**src/rtl/int_ctrl.sv**
```systemverilog
// Multi-channel interrupt controller: synchronised sticky pending bits, mask, edge/level mode, priority request FSM.
// Latency: int_in -> pending after SYNC_STAGES edges, -> irq one edge later; rdata one edge after addr.
// Backpressure: one request in flight; later events stay pending until eoi returns the FSM to IDLE.
module int_ctrl #(
    parameter int              N_CH        = 8,
    parameter int              SYNC_STAGES = 2,
    parameter logic [N_CH-1:0] MODE_RST    = {N_CH{1'b1}},
    localparam int             ID_W        = $clog2(N_CH)
) (
    input  logic            clk,
    input  logic            rst,
    input  logic [N_CH-1:0] int_in,
    input  logic            we,
    input  logic [1:0]      addr,
    input  logic [N_CH-1:0] wdata,
    output logic [N_CH-1:0] rdata,
    output logic            irq,
    output logic [ID_W-1:0] irq_id,
    input  logic            ack,
    input  logic            eoi
);

    localparam logic [1:0]      ADDR_PENDING = 2'd0;
    localparam logic [1:0]      ADDR_MASK    = 2'd1;
    localparam logic [1:0]      ADDR_MODE    = 2'd2;
    localparam logic [N_CH-1:0] ONE          = {{(N_CH-1){1'b0}}, 1'b1};

    typedef enum logic [1:0] {
        ST_IDLE = 2'd0,
        ST_REQ  = 2'd1,
        ST_SVC  = 2'd2
    } state_t;

    state_t          r_state;
    state_t          w_state_nxt;

    logic [N_CH-1:0] r_sync [SYNC_STAGES];
    logic [N_CH-1:0] w_s;
    logic [N_CH-1:0] r_s_prev;

    logic [N_CH-1:0] r_pending;
    logic [N_CH-1:0] w_pending_nxt;
    logic [N_CH-1:0] r_mask;
    logic [N_CH-1:0] r_mode;
    logic [N_CH-1:0] w_set;
    logic [N_CH-1:0] w_clr;
    logic [N_CH-1:0] w_elig;
    logic [N_CH-1:0] w_id_onehot;

    logic [ID_W-1:0] r_irq_id;
    logic [ID_W-1:0] w_winner;
    logic            w_any;
    logic            r_irq;
    logic            w_irq_nxt;
    logic            w_id_load;
    logic            w_ack_take;

    logic [N_CH-1:0] w_status;
    logic [N_CH-1:0] w_rd_mux;
    logic [N_CH-1:0] r_rdata;

    // Synchroniser chain for the raw asynchronous sources.
    always_ff @(posedge clk) begin
        if (rst) begin
            for (int i = 0; i < SYNC_STAGES; i++) begin
                r_sync[i] <= '0;
            end
        end else begin
            r_sync[0] <= int_in;
            for (int i = 1; i < SYNC_STAGES; i++) begin
                r_sync[i] <= r_sync[i-1];
            end
        end
    end

    assign w_s = r_sync[SYNC_STAGES-1];

    // Previous synchronised sample, used for rising-edge detection.
    always_ff @(posedge clk) begin
        if (rst) begin
            r_s_prev <= '0;
        end else begin
            r_s_prev <= w_s;
        end
    end

    // Edge-mode channels fire on a rising edge, level-mode channels on every high cycle.
    assign w_set       = (r_mode & w_s & ~r_s_prev) | (~r_mode & w_s);
    assign w_id_onehot = ONE << r_irq_id;

    // Clear sources: software write-1-to-clear and the accepted acknowledge.
    always_comb begin
        w_clr = '0;
        if (we && (addr == ADDR_PENDING)) begin
            w_clr = wdata;
        end
        if (w_ack_take) begin
            w_clr = w_clr | w_id_onehot;
        end
    end

    // A set in the same cycle as a clear keeps the bit pending.
    assign w_pending_nxt = (r_pending & ~w_clr) | w_set;

    // Sticky pending register.
    always_ff @(posedge clk) begin
        if (rst) begin
            r_pending <= '0;
        end else begin
            r_pending <= w_pending_nxt;
        end
    end

    // Software-writable MASK and MODE registers; STATUS writes are dropped.
    always_ff @(posedge clk) begin
        if (rst) begin
            r_mask <= '0;
            r_mode <= MODE_RST;
        end else if (we) begin
            if (addr == ADDR_MASK) begin
                r_mask <= wdata;
            end
            if (addr == ADDR_MODE) begin
                r_mode <= wdata;
            end
        end
    end

    assign w_elig = r_pending & r_mask;
    assign w_any  = |w_elig;

    // Priority encoder: the lowest eligible index wins.
    always_comb begin
        w_winner = '0;
        for (int i = N_CH - 1; i >= 0; i--) begin
            if (w_elig[i]) begin
                w_winner = ID_W'(i);
            end
        end
    end

    // Handshake FSM state register, with the registered irq and frozen id.
    always_ff @(posedge clk) begin
        if (rst) begin
            r_state  <= ST_IDLE;
            r_irq    <= 1'b0;
            r_irq_id <= '0;
        end else begin
            r_state <= w_state_nxt;
            r_irq   <= w_irq_nxt;
            if (w_id_load) begin
                r_irq_id <= w_winner;
            end
        end
    end

    // Handshake FSM next state: ack beats withdrawal, eoi only counts in service.
    always_comb begin
        w_state_nxt = r_state;
        w_irq_nxt   = 1'b0;
        w_id_load   = 1'b0;
        w_ack_take  = 1'b0;
        case (r_state)
            ST_IDLE: begin
                if (w_any) begin
                    w_state_nxt = ST_REQ;
                    w_irq_nxt   = 1'b1;
                    w_id_load   = 1'b1;
                end
            end
            ST_REQ: begin
                w_irq_nxt = 1'b1;
                if (ack) begin
                    w_state_nxt = ST_SVC;
                    w_irq_nxt   = 1'b0;
                    w_ack_take  = 1'b1;
                end else if (!(r_pending[r_irq_id] && r_mask[r_irq_id])) begin
                    w_state_nxt = ST_IDLE;
                    w_irq_nxt   = 1'b0;
                end
            end
            ST_SVC: begin
                if (eoi) begin
                    w_state_nxt = ST_IDLE;
                end
            end
            default: begin
                w_state_nxt = ST_IDLE;
            end
        endcase
    end

    // STATUS word: busy flag in the top bit, current id in the low bits.
    always_comb begin
        w_status             = '0;
        w_status[ID_W-1:0]   = r_irq_id;
        w_status[N_CH-1]     = (r_state != ST_IDLE);
    end

    // Read mux selecting the register addressed this cycle.
    always_comb begin
        w_rd_mux = '0;
        case (addr)
            2'd0:    w_rd_mux = r_pending;
            2'd1:    w_rd_mux = r_mask;
            2'd2:    w_rd_mux = r_mode;
            default: w_rd_mux = w_status;
        endcase
    end

    // Registered read data.
    always_ff @(posedge clk) begin
        if (rst) begin
            r_rdata <= '0;
        end else begin
            r_rdata <= w_rd_mux;
        end
    end

    assign rdata  = r_rdata;
    assign irq    = r_irq;
    assign irq_id = r_irq_id;

endmodule

```
**config.mk**
```make
export PLATFORM = asap7
export DESIGN_NAME = int_ctrl
export DESIGN_NICKNAME = d
export VERILOG_FILES = /design/src/rtl/int_ctrl.sv
export SDC_FILE = /design/constraint.sdc
export NUM_CORES = 1
export LEC_CHECK = 0
export ABC_AREA = 0
export BUFFER_PORTS_ARGS = -buffer_cell BUFx2_ASAP7_75t_R
export CORE_AREA = 1.2 1.2 12 12.2
export CORNER = TC
export CTS_BUF_LIST = BUFx2_ASAP7_75t_R BUFx4_ASAP7_75t_R BUFx8_ASAP7_75t_R
export CTS_CLUSTER_DIAMETER = 40
export CTS_CLUSTER_SIZE = 28
export DETAILED_ROUTE_END_ITERATION = 16
export DIE_AREA = 0 0 13.2 13.4
export PLACE_DENSITY = 0.58
export SYNTH_ARGS = -nofsm -noshare
export SYNTH_HDL_FRONTEND = slang
export SYNTH_SLANG_ARGS = --single-unit
export TNS_END_PERCENT = 50
```
**constraint.sdc**
```tcl
# times in ps, capacitances in fF
create_clock -name clk -period 320 [get_ports clk]
set_input_delay 0 -clock clk [delete_from_list [all_inputs] [get_ports clk]]
set_output_delay 0 -clock clk [all_outputs]
set_load 5 [all_outputs]
```
==> summary.md, run 1 <==
| Metric | Value |
|---|---|
| Worst stage delay on the critical path | 83 ps |
| Crit path time final | 241 ps |
| Critical Path End Type | flop |
| GRT Overall Usage | between 5 and 6% |
| M2 Use GR | 12.5% |
| RSZ-0062 raised after global routing | false |
| Max Root-Sink Buffers | 2 |
| WL M3 | roughly 350 µm |
| Worst vdd rail ir drop | between 4 and 5 mV |
| Count leader, synth | DFFHQNx1 |
| Die W | around 13 µm |
| Final core area utilization | 41.6% |
| Worst path bufs/invs | 0 |
| Post-DP Area | 42.9 µm² |
| Starting Density | roughly 34% |
| F_max | 4150 MHz |
| Worst Setup SP | irq_id[1]$_SDFFE_PP0P_ |
| Synth warnings | 1 |
| RR Startpoint | irq_id[1]$_SDFFE_PP0P_ |
| Buffers on Ports | 34 |
| Hold Startpoint | rst |
| CTS sink count | a little over 60 |
| H-tree depth | 3 |
| Post-Syn Area per Cell | 0.135 µm² |
| Fraction of layout cells with a size suffix above 1 | 47.8% |
| Fin. Hold Viols | 0 |
| Full die area | 177 µm² |
| Number of DRC markers in iteration 0 | between 40 and 50 |
| DRT antenna net count | 0 |
| Finished Cell Area | 48.3 µm² |
| Clk Latency, worst-skew pair | 63 ps |
| Pin count of the biggest net entering global routing | 36 |
| Synth Register Bits | 62 |
| PwrDens | 9860 nW/µm² |
| DRC | 0 |
| FF-to-FF setup slack | 79 ps |
| Die Height | 13.4 µm |
| Cts bufs inserted | 9 |
| Slowest stage cell, crit path | DFFHQNx1 |
| Core Rows | 40 |
| Fill cell count | 601 |
| First-pass GRT wire length | 1250 µm |
| Synth area leaders | DFFHQNx1 46%, NAND2x1 6.6%, OA211x2 6.5%, AO21x1 5.3%, NOR2x1 4.2% |
| Final setup fails | 0 |
| Synthesized Nets | 316 |
| Layout Skew | between 4 and 5 ps |
| Final Slew Violations | 0 |
| DR WL/cell | between 1.5 and 2 µm |
| Via count | ~2700 |
| Worst setup SP type | flop |
| Cell count after placement | 392 |
| Most instantiated cells after synthesis | 62 x DFFHQNx1, 30 x NAND2x1, 27 x INVx1, 24 x AO21x1, 22 x OA211x2 |
| Nets | 397 |
| Setup TNS | 0 ps |
| Slew headroom | between 50% and 60% |
| Hold Path Class | in -> reg |
| Crit path max fanout | 11 |
| CTS tree | built |
| Place WS | 78.3 ps |
| Delay-heaviest family, CP | compound AO/OA/AOI/OAI gates |
| CP dominant cell by count | OA211x2 |
| M3 usage | 10.3% |
| Status | completed |
| Leak | 42.4 nW |
| DR vias/cell | 5.97 |
| CP Data Arrival Time | 291 ps |
| CP cell instances | OR3x1 -> OA211x2 -> AO21x1 -> OAI22x1 -> OA211x2 |
| Synth Flop Type | DFFHQNx1 |
| P&R area growth vs syn | 21.9% |
| Yosys cell types | 29 |
| GR Overflow Total | 0 |
| M4 wire length | 64 µm |
| Post-CTS sizing | 0 |
| WL final | 761 µm |
| DPL Wire Length | 543 µm |
| CTS Root Cell | BUFx4 |
| Max Cap Viol | 0 |
| Post-route insts no fill | 459 |
| Clock slew at reported path FFs | 24 ps |
| Diodes inserted | 0 |
| M4 Use GR | 2.43% |
| Drt pass-1 iters | 3 |
| Req. time, crit path | 370 ps |
| GR peak layer | M2 |
| Seq/Total Area, Yosys | 45.6% |
| Worst-Margin Slew | 144 ps |
| DRT M2 WL | 326 µm |
| Ports | 35 |
| Cell count after synthesis | 293 |
| Area share of the largest cell type after synthesis | a little under half |
| Async set-reset flop share out of synthesis | 0% |
| GP Congestion | slightly below 0.6 |
| Final worst slack | just under 80 ps |
| Core Region | 116 µm² |
| Area leader, netlist | DFFHQNx1 |
| Cell area after synthesis | 39.6 µm² |
| Crit Path Class | reg -> reg |
| Period utilization | 75.4% |
| Vias in the first global route | roughly 2700 |
## worst min-delay path, stage by stage
cell and delay (ps):
BUFx2 14, BUFx3 45, NOR2x1 19
## report_power, final
part           switching [mW]  internal [mW]
Clock                  0.0943         0.0708
Sequential            0.00919          0.240
Combinational          0.0301         0.0315
## stage by stage
step / total power [mW] / hold slack (ps)
2_1_floorplan: 0.300 / 6.05
3_3_place_gp: 0.310 / 22.5
3_5_place_dp: 0.310 / 22.7
4_1_cts: 0.478 / 2.18
5_1_grt: 0.491 / 0.185
6_report: 0.476 / 1.20
## per-layer routing
metal  vias to the layer above  share of wire (%)
M4                          24                8.4
M6                           0                  0
M5                           0                3.0
M7                           -                  0
M1                        1155                  -
M3                         123                 45
M2                        1437                 43
## flip-flops by register name (all words and copies together), names as in the netlist
signal,count
r_state,2
rdata,8
r_mode,8
r_sync,16
irq_id,3
r_mask,8
r_pending,8
r_s_prev,8
irq,1
## area by class of cell
| class | count | area, µm² | area share [%] |
|---|---|---|---|
| multi-input cells | 184 | 18.5 | 38.3 |
| flip-flops and latches | 62 | 18.1 | 37.4 |
| repair buffers | 87 | 6.37 | 13.2 |
| well taps | 80 | 2.33 | 4.83 |
| inverters | 30 | 1.37 | 2.84 |
| clock buffers | 10 | 1.09 | 2.26 |
| clock inverters | 6 | 0.554 | 1.15 |
## path summary, 6_finish.rpt
kind                                                 end  cells past startpoint
worst min-delay path            r_sync[0][10]$_SDFF_PP0_                      3
worst max-delay path             r_state[0]$_SDFFE_PP0P_                      5
worst max register to register   r_state[0]$_SDFFE_PP0P_                      5
worst min register to register  r_sync[0][11]$_SDFF_PP0_                      1
## layout by cell type, fill, tap and decap left out
cell,n
AND4x2,1
OA22x2,4
AND4x1,1
OR4x2,3
INVx4,2
OA211x2,22
AND3x1,4
AOI21x1,2
AND2x2,16
OA21x2,14
BUFx2,85
AO32x1,1
AO221x1,1
INVx5,3
OR4x1,4
DFFHQNx1,62
OR3x1,10
BUFx3,2
AOI211x1,7
BUFx4,9
OAI21x1,2
BUFx8,1
INVx1,27
OR3x2,1
INVx3,2
NOR2x1,19
OAI22x1,4
OR2x2,13
INVx2,2
AO21x1,24
AO221x2,1
NAND2x1,30
## timing repair
action / 4_1_cts / 5_1_grt
hold buffers: 51 / 0
setup buffers: 0 / 0
endpoints found under the hold margin: 39 / 0
## cell families after synthesis
group | Yosys count | share of synthesized area [%]
AO/OA/AOI/OAI | 82 | 23.7
buffers and inverters | 47 | 7.69
flip-flops | 62 | 45.6
AND/OR/NAND/NOR | 102 | 23.0
(Power assumes the default switching activity.)
==> run 2: changes to the inputs <==
Settings changed: PLACE_DENSITY 0.58 to 0.6.
Clock period 320 ps to 190 ps, I/O delays scaled along.
==> summary.md, run 2 (same netlist as run 1, synthesis figures left out) <==
| Metric | Value |
|---|---|
| Max Root-Sink Buffers | 2 (unchanged) |
| Slew headroom | 72.2% (was 55.1%) |
| DRT M2 WL | 337 µm (was 326 µm) |
| PwrDens | 15400 nW/µm² (was 9860 nW/µm²) |
| Die W | 13.2 µm (unchanged) |
| Die Height | 13.4 µm (unchanged) |
| Worst reg2reg path depth | 5 (unchanged) |
| Drt pass-1 iters | 4 (was 3) |
| DR vias/cell | 5.86 (was 5.97) |
| Worst Setup SP | irq_id[1]$_SDFFE_PP0P_ (unchanged) |
| Number of DRC markers in iteration 0 | 33 (was 41) |
| FF-to-FF setup slack | -35 ps (was 79 ps) |
| Setup TNS | -160 ps (was 0 ps) |
| Buffers on Ports | 34 (unchanged) |
| GR Overflow Total | 0 (unchanged) |
| Hold Startpoint | wdata[1] (was rst) |
| Clk Latency, worst-skew pair | 63 ps (about the same) |
| GRT Overall Usage | 5.54% (about the same) |
| Crit path time final | 225 ps (was 241 ps) |
| GP Congestion | 0.552 (was 0.583) |
| RR Startpoint | irq_id[1]$_SDFFE_PP0P_ (unchanged) |
| Worst setup SP type | flop (unchanged) |
| Cts bufs inserted | 9 (unchanged) |
| Failing checks | negative setup slack |
| Fraction of layout cells with a size suffix above 1 | 53.9% (was 47.8%) |
| Starting Density | 34.1% (unchanged) |
| Full die area | 177 µm² (unchanged) |
| Top reg by flops | r_sync (unchanged) |
| Worst-Margin Slew | 89.0 ps (was 144 ps) |
| F_max | 4440 MHz (was 4150 MHz) |
| Status | complete, but fails checks (was completed) |
| Final setup fails | 10 (was 0) |
| DPL Wire Length | 570 µm (was 543 µm) |
| Clock slew at reported path FFs | 23 ps (was 24 ps) |
| Req. time, crit path | 241 ps (was 370 ps) |
| CP Data Arrival Time | 276 ps (was 291 ps) |
| Pin count of the biggest net entering global routing | 31 (was 36) |
| Ports | 35 (unchanged) |
| Vias in the first global route | 2804 (was 2650) |
| Crit Path Class | reg -> reg (unchanged) |
| Crit path max fanout | 6 (was 11) |
| Hold Path Class | in -> reg (unchanged) |
| WL final | 776 µm (was 761 µm) |
| Fill cell count | 607 (was 601) |
| Core Rows | 40 (unchanged) |
| WL M3 | 359 µm (was 346 µm) |
| CTS sink count | 62 (unchanged) |
| DRC | 0 (unchanged) |
| Period utilization | 119% (was 75.4%) |
| Leak | 52.5 nW (was 42.4 nW) |
| Core Region | 116 µm² (unchanged) |
| H-tree depth | 3 (unchanged) |
| Nets | 443 (was 397) |
| Fin. Hold Viols | 0 (unchanged) |
| CTS tree | built (unchanged) |
| Final worst slack | -35.2 ps (was 78.9 ps) |
| DR WL/cell | 1.54 µm (was 1.66 µm) |
| Via count | 2958 (was 2739) |
| Max reg flops | 16 (unchanged) |
| DRT antenna net count | 0 (unchanged) |
| Worst reg2reg path endpoint | r_state[0]$_SDFFE_PP0P_ (unchanged) |
| Final Slew Violations | 0 (unchanged) |
| Pwr Total | 0.820 mW (was 0.476 mW) |
| Worst vdd rail ir drop | 5.50 mV (was 4.13 mV) |
| RSZ-0062 raised after global routing | true (was false) |
| First-pass GRT wire length | 1260 µm (was 1250 µm) |
| Max Cap Viol | 0 (unchanged) |
| Commonest non-fill, non-tap cells in the layout | 83 x BUFx2, 61 x DFFHQNx1, 39 x BUFx3, 29 x NAND2x1, 27 x INVx1 (was 85 x BUFx2, 62 x DFFHQNx1, 30 x NAND2x1, 27 x INVx1, 24 x AO21x1) |
| Commonest non-fill, non-tap cell in the layout | BUFx2 (unchanged) |
| Diodes inserted | 0 (unchanged) |
| CTS Root Cell | BUFx4 (unchanged) |
| P&R area growth vs syn | 34.1% (was 21.9%) |
| Critical Path End Type | flop (unchanged) |
| Crit path to | r_state[0]$_SDFFE_PP0P_ (unchanged) |
| M4 wire length | 57 µm (was 64 µm) |
| Layout Skew | 4.55 ps (was 4.09 ps) |
run 2: area by class of cell:
type | count | area, µm² | area share, %
Clock buffer | 10 | 1.09 | 2.06
Clock inverter | 6 | 0.554 | 1.04
Inverter | 30 | 1.41 | 2.66
Multi-Input combinational cell | 184 | 18.6 | 34.9
Sequential cell | 62 | 18.1 | 34.0
Tap cell | 80 | 2.33 | 4.39
Timing Repair Buffer | 133 | 11.1 | 20.9
run 2: routing by layer:
layer	up-vias	share of wire, %	GRT usage [%]
M7	-	0	0
M6	0	0	0
M5	0	2.7	1.62
M4	21	7.3	2.54
M3	134	46	10.7
M2	1556	43	12.2
M1	1247	-	-
run 2: critical path: stages (launching register included):
cell	delay (ps)
DFFHQNx2	75
OR3x1	34
OA211x2	35
AO21x1	24
OAI22x1	16
OA211x2	29
run 2: worst min-delay path by stage:
stage | end | slack (ps) | cells after the start
floorplan | r_sync[0][0]$_SDFF_PP0_ | 6 | 1
global placement | r_sync[0][5]$_SDFF_PP0_ | 23 | 2
detailed placement | r_sync[0][0]$_SDFF_PP0_ | 23 | 2
CTS | rdata[0]$_SDFF_PP0_ | 2 | 3
global route | r_sync[0][7]$_SDFF_PP0_ | 0.8 | 5
finish | r_pending[1]$_SDFF_PP0_ | 3 | 5
run 2: where the power goes:
part / switching, mW / leakage, nW / internal, mW
clock network: 0.155 / 1.98 / 0.119
logic: 0.0599 / 36.7 / 0.0710
registers: 0.0109 / 13.9 / 0.404
total: 0.226 / 52.5 / 0.594
run 2: what timing repair did:
action                                 in CTS  in global routing
hold buffers                               52                  0
endpoints found under the hold margin      53                  0
pin swaps                                  10                  7
setup endpoints to repair                  12                 12
gates resized for setup                     6                 11
setup buffers                               2                  3
run 2: per-stage QoR:
| step | utilization [%] | setup slack (ps) | hold slack, ps | cell area, µm² | instances |
|---|---|---|---|---|---|
| floorplan | - | -33.2 | 6.05 | 39.6 | 293 |
| finish | 45.8 | -35.2 | 2.54 | 53.1 | 505 |
| detailed placement | 40.2 | -49.0 | 22.7 | 46.7 | 432 |
| global route | 45.8 | -39.0 | 0.812 | 53.1 | 505 |
| CTS | 45.2 | -35.4 | 2.08 | 52.5 | 502 |
| global placement | 40.2 | -46.1 | 22.5 | 46.7 | 432 |
==> run 3: changes to the inputs <==
Settings changed: SKIP_CTS_REPAIR_TIMING set to 1, SKIP_LAST_GASP set to 1.
==> summary.md, run 3 (same netlist as run 1, synthesis figures left out) <==
| Metric | Value |
|---|---|
| Status | complete, but fails checks (unchanged) |
| Failing checks | negative setup slack (unchanged) |
| First-pass GRT wire length | 1180 µm (was 1260 µm) |
| CTS tree | built (unchanged) |
| Top reg by flops | r_sync (unchanged) |
| Drt pass-1 iters | 4 (unchanged) |
| Crit Path Class | reg -> reg (unchanged) |
| Slew headroom | 72.7% (was 72.2%) |
| Die Height | 13.4 µm (unchanged) |
| Nets | 440 (was 443) |
| Critical Path End Type | flop (unchanged) |
| P&R area growth vs syn | 32.8% (was 34.1%) |
| Vias in the first global route | 2567 (was 2804) |
| Max reg flops | 16 (unchanged) |
| Commonest non-fill, non-tap cells in the layout | 84 x BUFx2, 61 x DFFHQNx1, 39 x BUFx3, 30 x NAND2x1, 27 x INVx1 (was 83 x BUFx2, 61 x DFFHQNx1, 39 x BUFx3, 29 x NAND2x1, 27 x INVx1) |
| Pin count of the biggest net entering global routing | 31 (unchanged) |
| Fill cell count | 606 (was 607) |
| CP cell instances | OR3x1 -> OA211x2 -> AO21x1 -> OAI22x1 -> OA211x2 (unchanged) |
| Finished Cell Area | 52.6 µm² (was 53.1 µm²) |
| Cts bufs inserted | 9 (unchanged) |
| F_max | 4530 MHz (was 4440 MHz) |
| Core Rows | 40 (unchanged) |
| DPL Wire Length | 570 µm (unchanged) |
| Slowest stage cell, crit path | DFFHQNx2 (unchanged) |
| CTS sink count | 62 (unchanged) |
| Max Root-Sink Buffers | 2 (unchanged) |
| Worst setup SP type | flop (unchanged) |
| Leak | 51.3 nW (was 52.5 nW) |
| Clock slew at reported path FFs | 23 ps (about the same) |
| Fraction of layout cells with a size suffix above 1 | 53.6% (was 53.9%) |
| Die W | 13.2 µm (unchanged) |
| Setup TNS | -142 ps (was -160 ps) |
| GP Congestion | 0.552 (unchanged) |
| Register area | 18.1 µm² (unchanged) |
| Ports | 35 (unchanged) |
| PwrDens | 15500 nW/µm² (was 15400 nW/µm²) |
| Footprint of the multi-input gates | 18.5 µm² (was 18.6 µm²) |
| Max Cap Viol | 0 (unchanged) |
| Req. time, crit path | 240 ps (was 241 ps) |
| Diodes inserted | 0 (unchanged) |
| Pwr Total | 0.818 mW (was 0.820 mW) |
| Buffers on Ports | 34 (unchanged) |
| Layout Skew | 4.60 ps (was 4.55 ps) |
| RSZ-0062 raised after global routing | true (unchanged) |
| Number of DRC markers in iteration 0 | 40 (was 33) |
| DR WL/cell | 1.54 µm (about the same) |
| Worst-Margin Slew | 87.3 ps (was 89.0 ps) |
| WL final | 775 µm (was 776 µm) |
| CP Data Arrival Time | 270 ps (was 276 ps) |
| Hold Path Class | in -> reg (unchanged) |
| FF-to-FF setup slack | -31 ps (was -35 ps) |
| Clk Latency, worst-skew pair | 63 ps (about the same) |
| Period utilization | 116% (was 119%) |
| Worst vdd rail ir drop | 5.49 mV (was 5.50 mV) |
| CTS Root Cell | BUFx4 (unchanged) |
| Post-DP Area | 46.7 µm² (unchanged) |
| GR Overflow Total | 0 (unchanged) |
| CP dominant cell by count | OA211x2 (unchanged) |
| DRT antenna net count | 0 (unchanged) |
| Commonest non-fill, non-tap cell in the layout | BUFx2 (unchanged) |
| DRC | 0 (unchanged) |
| Core Region | 116 µm² (unchanged) |
| Crit path max fanout | 5 (was 6) |
| Full die area | 177 µm² (unchanged) |
| GRT Overall Usage | 5.27% (was 5.54%) |
| Final setup fails | 11 (was 10) |
| Final Slew Violations | 0 (unchanged) |
| Final worst slack | -30.5 ps (was -35.2 ps) |
| DR vias/cell | 5.85 (was 5.86) |
| Crit path time final | 221 ps (was 225 ps) |
| H-tree depth | 3 (unchanged) |
| Via count | 2935 (was 2958) |
| Worst stage delay on the critical path | 72 ps (was 75 ps) |
| Fin. Hold Viols | 0 (unchanged) |
| Starting Density | 34.1% (unchanged) |
run 3: cell count changes in the layout (fill, tap and decap cells not counted), sizes merged:
| cell | change |
|---|---|
| BUF | -3 |
run 3: report_power, final:
part	internal [mW]	switching (mW)	total, mW
clock network	0.119	0.154	0.273
logic	0.0697	0.0597	0.129
registers	0.404	0.0108	0.415
run 3: cell type report:
| class | instances | share of cell area (%) |
|---|---|---|
| repair buffers | 130 | 20.2 |
| clock buffers | 10 | 2.08 |
| well taps | 80 | 4.43 |
| multi-input cells | 184 | 35.2 |
| flip-flops and latches | 62 | 34.4 |
| clock inverters | 6 | 1.05 |
| inverters | 30 | 2.69 |
run 3: final timing paths:
check | end | start | cells after the start
worst max-delay path | r_state[0]$_SDFFE_PP0P_ | irq_id[1]$_SDFFE_PP0P_ | 5
worst min-delay path | r_pending[1]$_SDFF_PP0_ | wdata[1] | 5
worst max register to register | r_state[0]$_SDFFE_PP0P_ | irq_id[1]$_SDFFE_PP0P_ | 5
worst min register to register | r_sync[0][15]$_SDFF_PP0_ | r_sync[0][7]$_SDFF_PP0_ | 1
run 3: metrics by stage:
stage	setup slack (ps)	hold slack [ps]	util, %	cells
floorplan	-33.2	6.05	-	293
detailed placement	-49.0	22.7	40.2	432
global route	-34.4	0.596	45.3	502
global placement	-46.1	22.5	40.2	432
finish	-30.5	2.83	45.3	502
CTS	-47.2	-48.4	41.6	448
run 3: worst max-delay path: cells and delay by family (launching register included):
family,cells,cell delay (ps)
AO/OA/AOI/OAI,4,104
flip-flops,1,72
AND/OR/NAND/NOR,1,33
run 3: routing by layer:
metal / track usage, % / vias to the layer above / routed length (µm)
M1: - / 1241 / -
M4: 2.65 / 22 / 60
M5: 1.62 / 0 / 21
M6: 0 / 0 / 0
M2: 11.9 / 1536 / 337
M3: 9.69 / 136 / 355
M7: 0 / - / 0
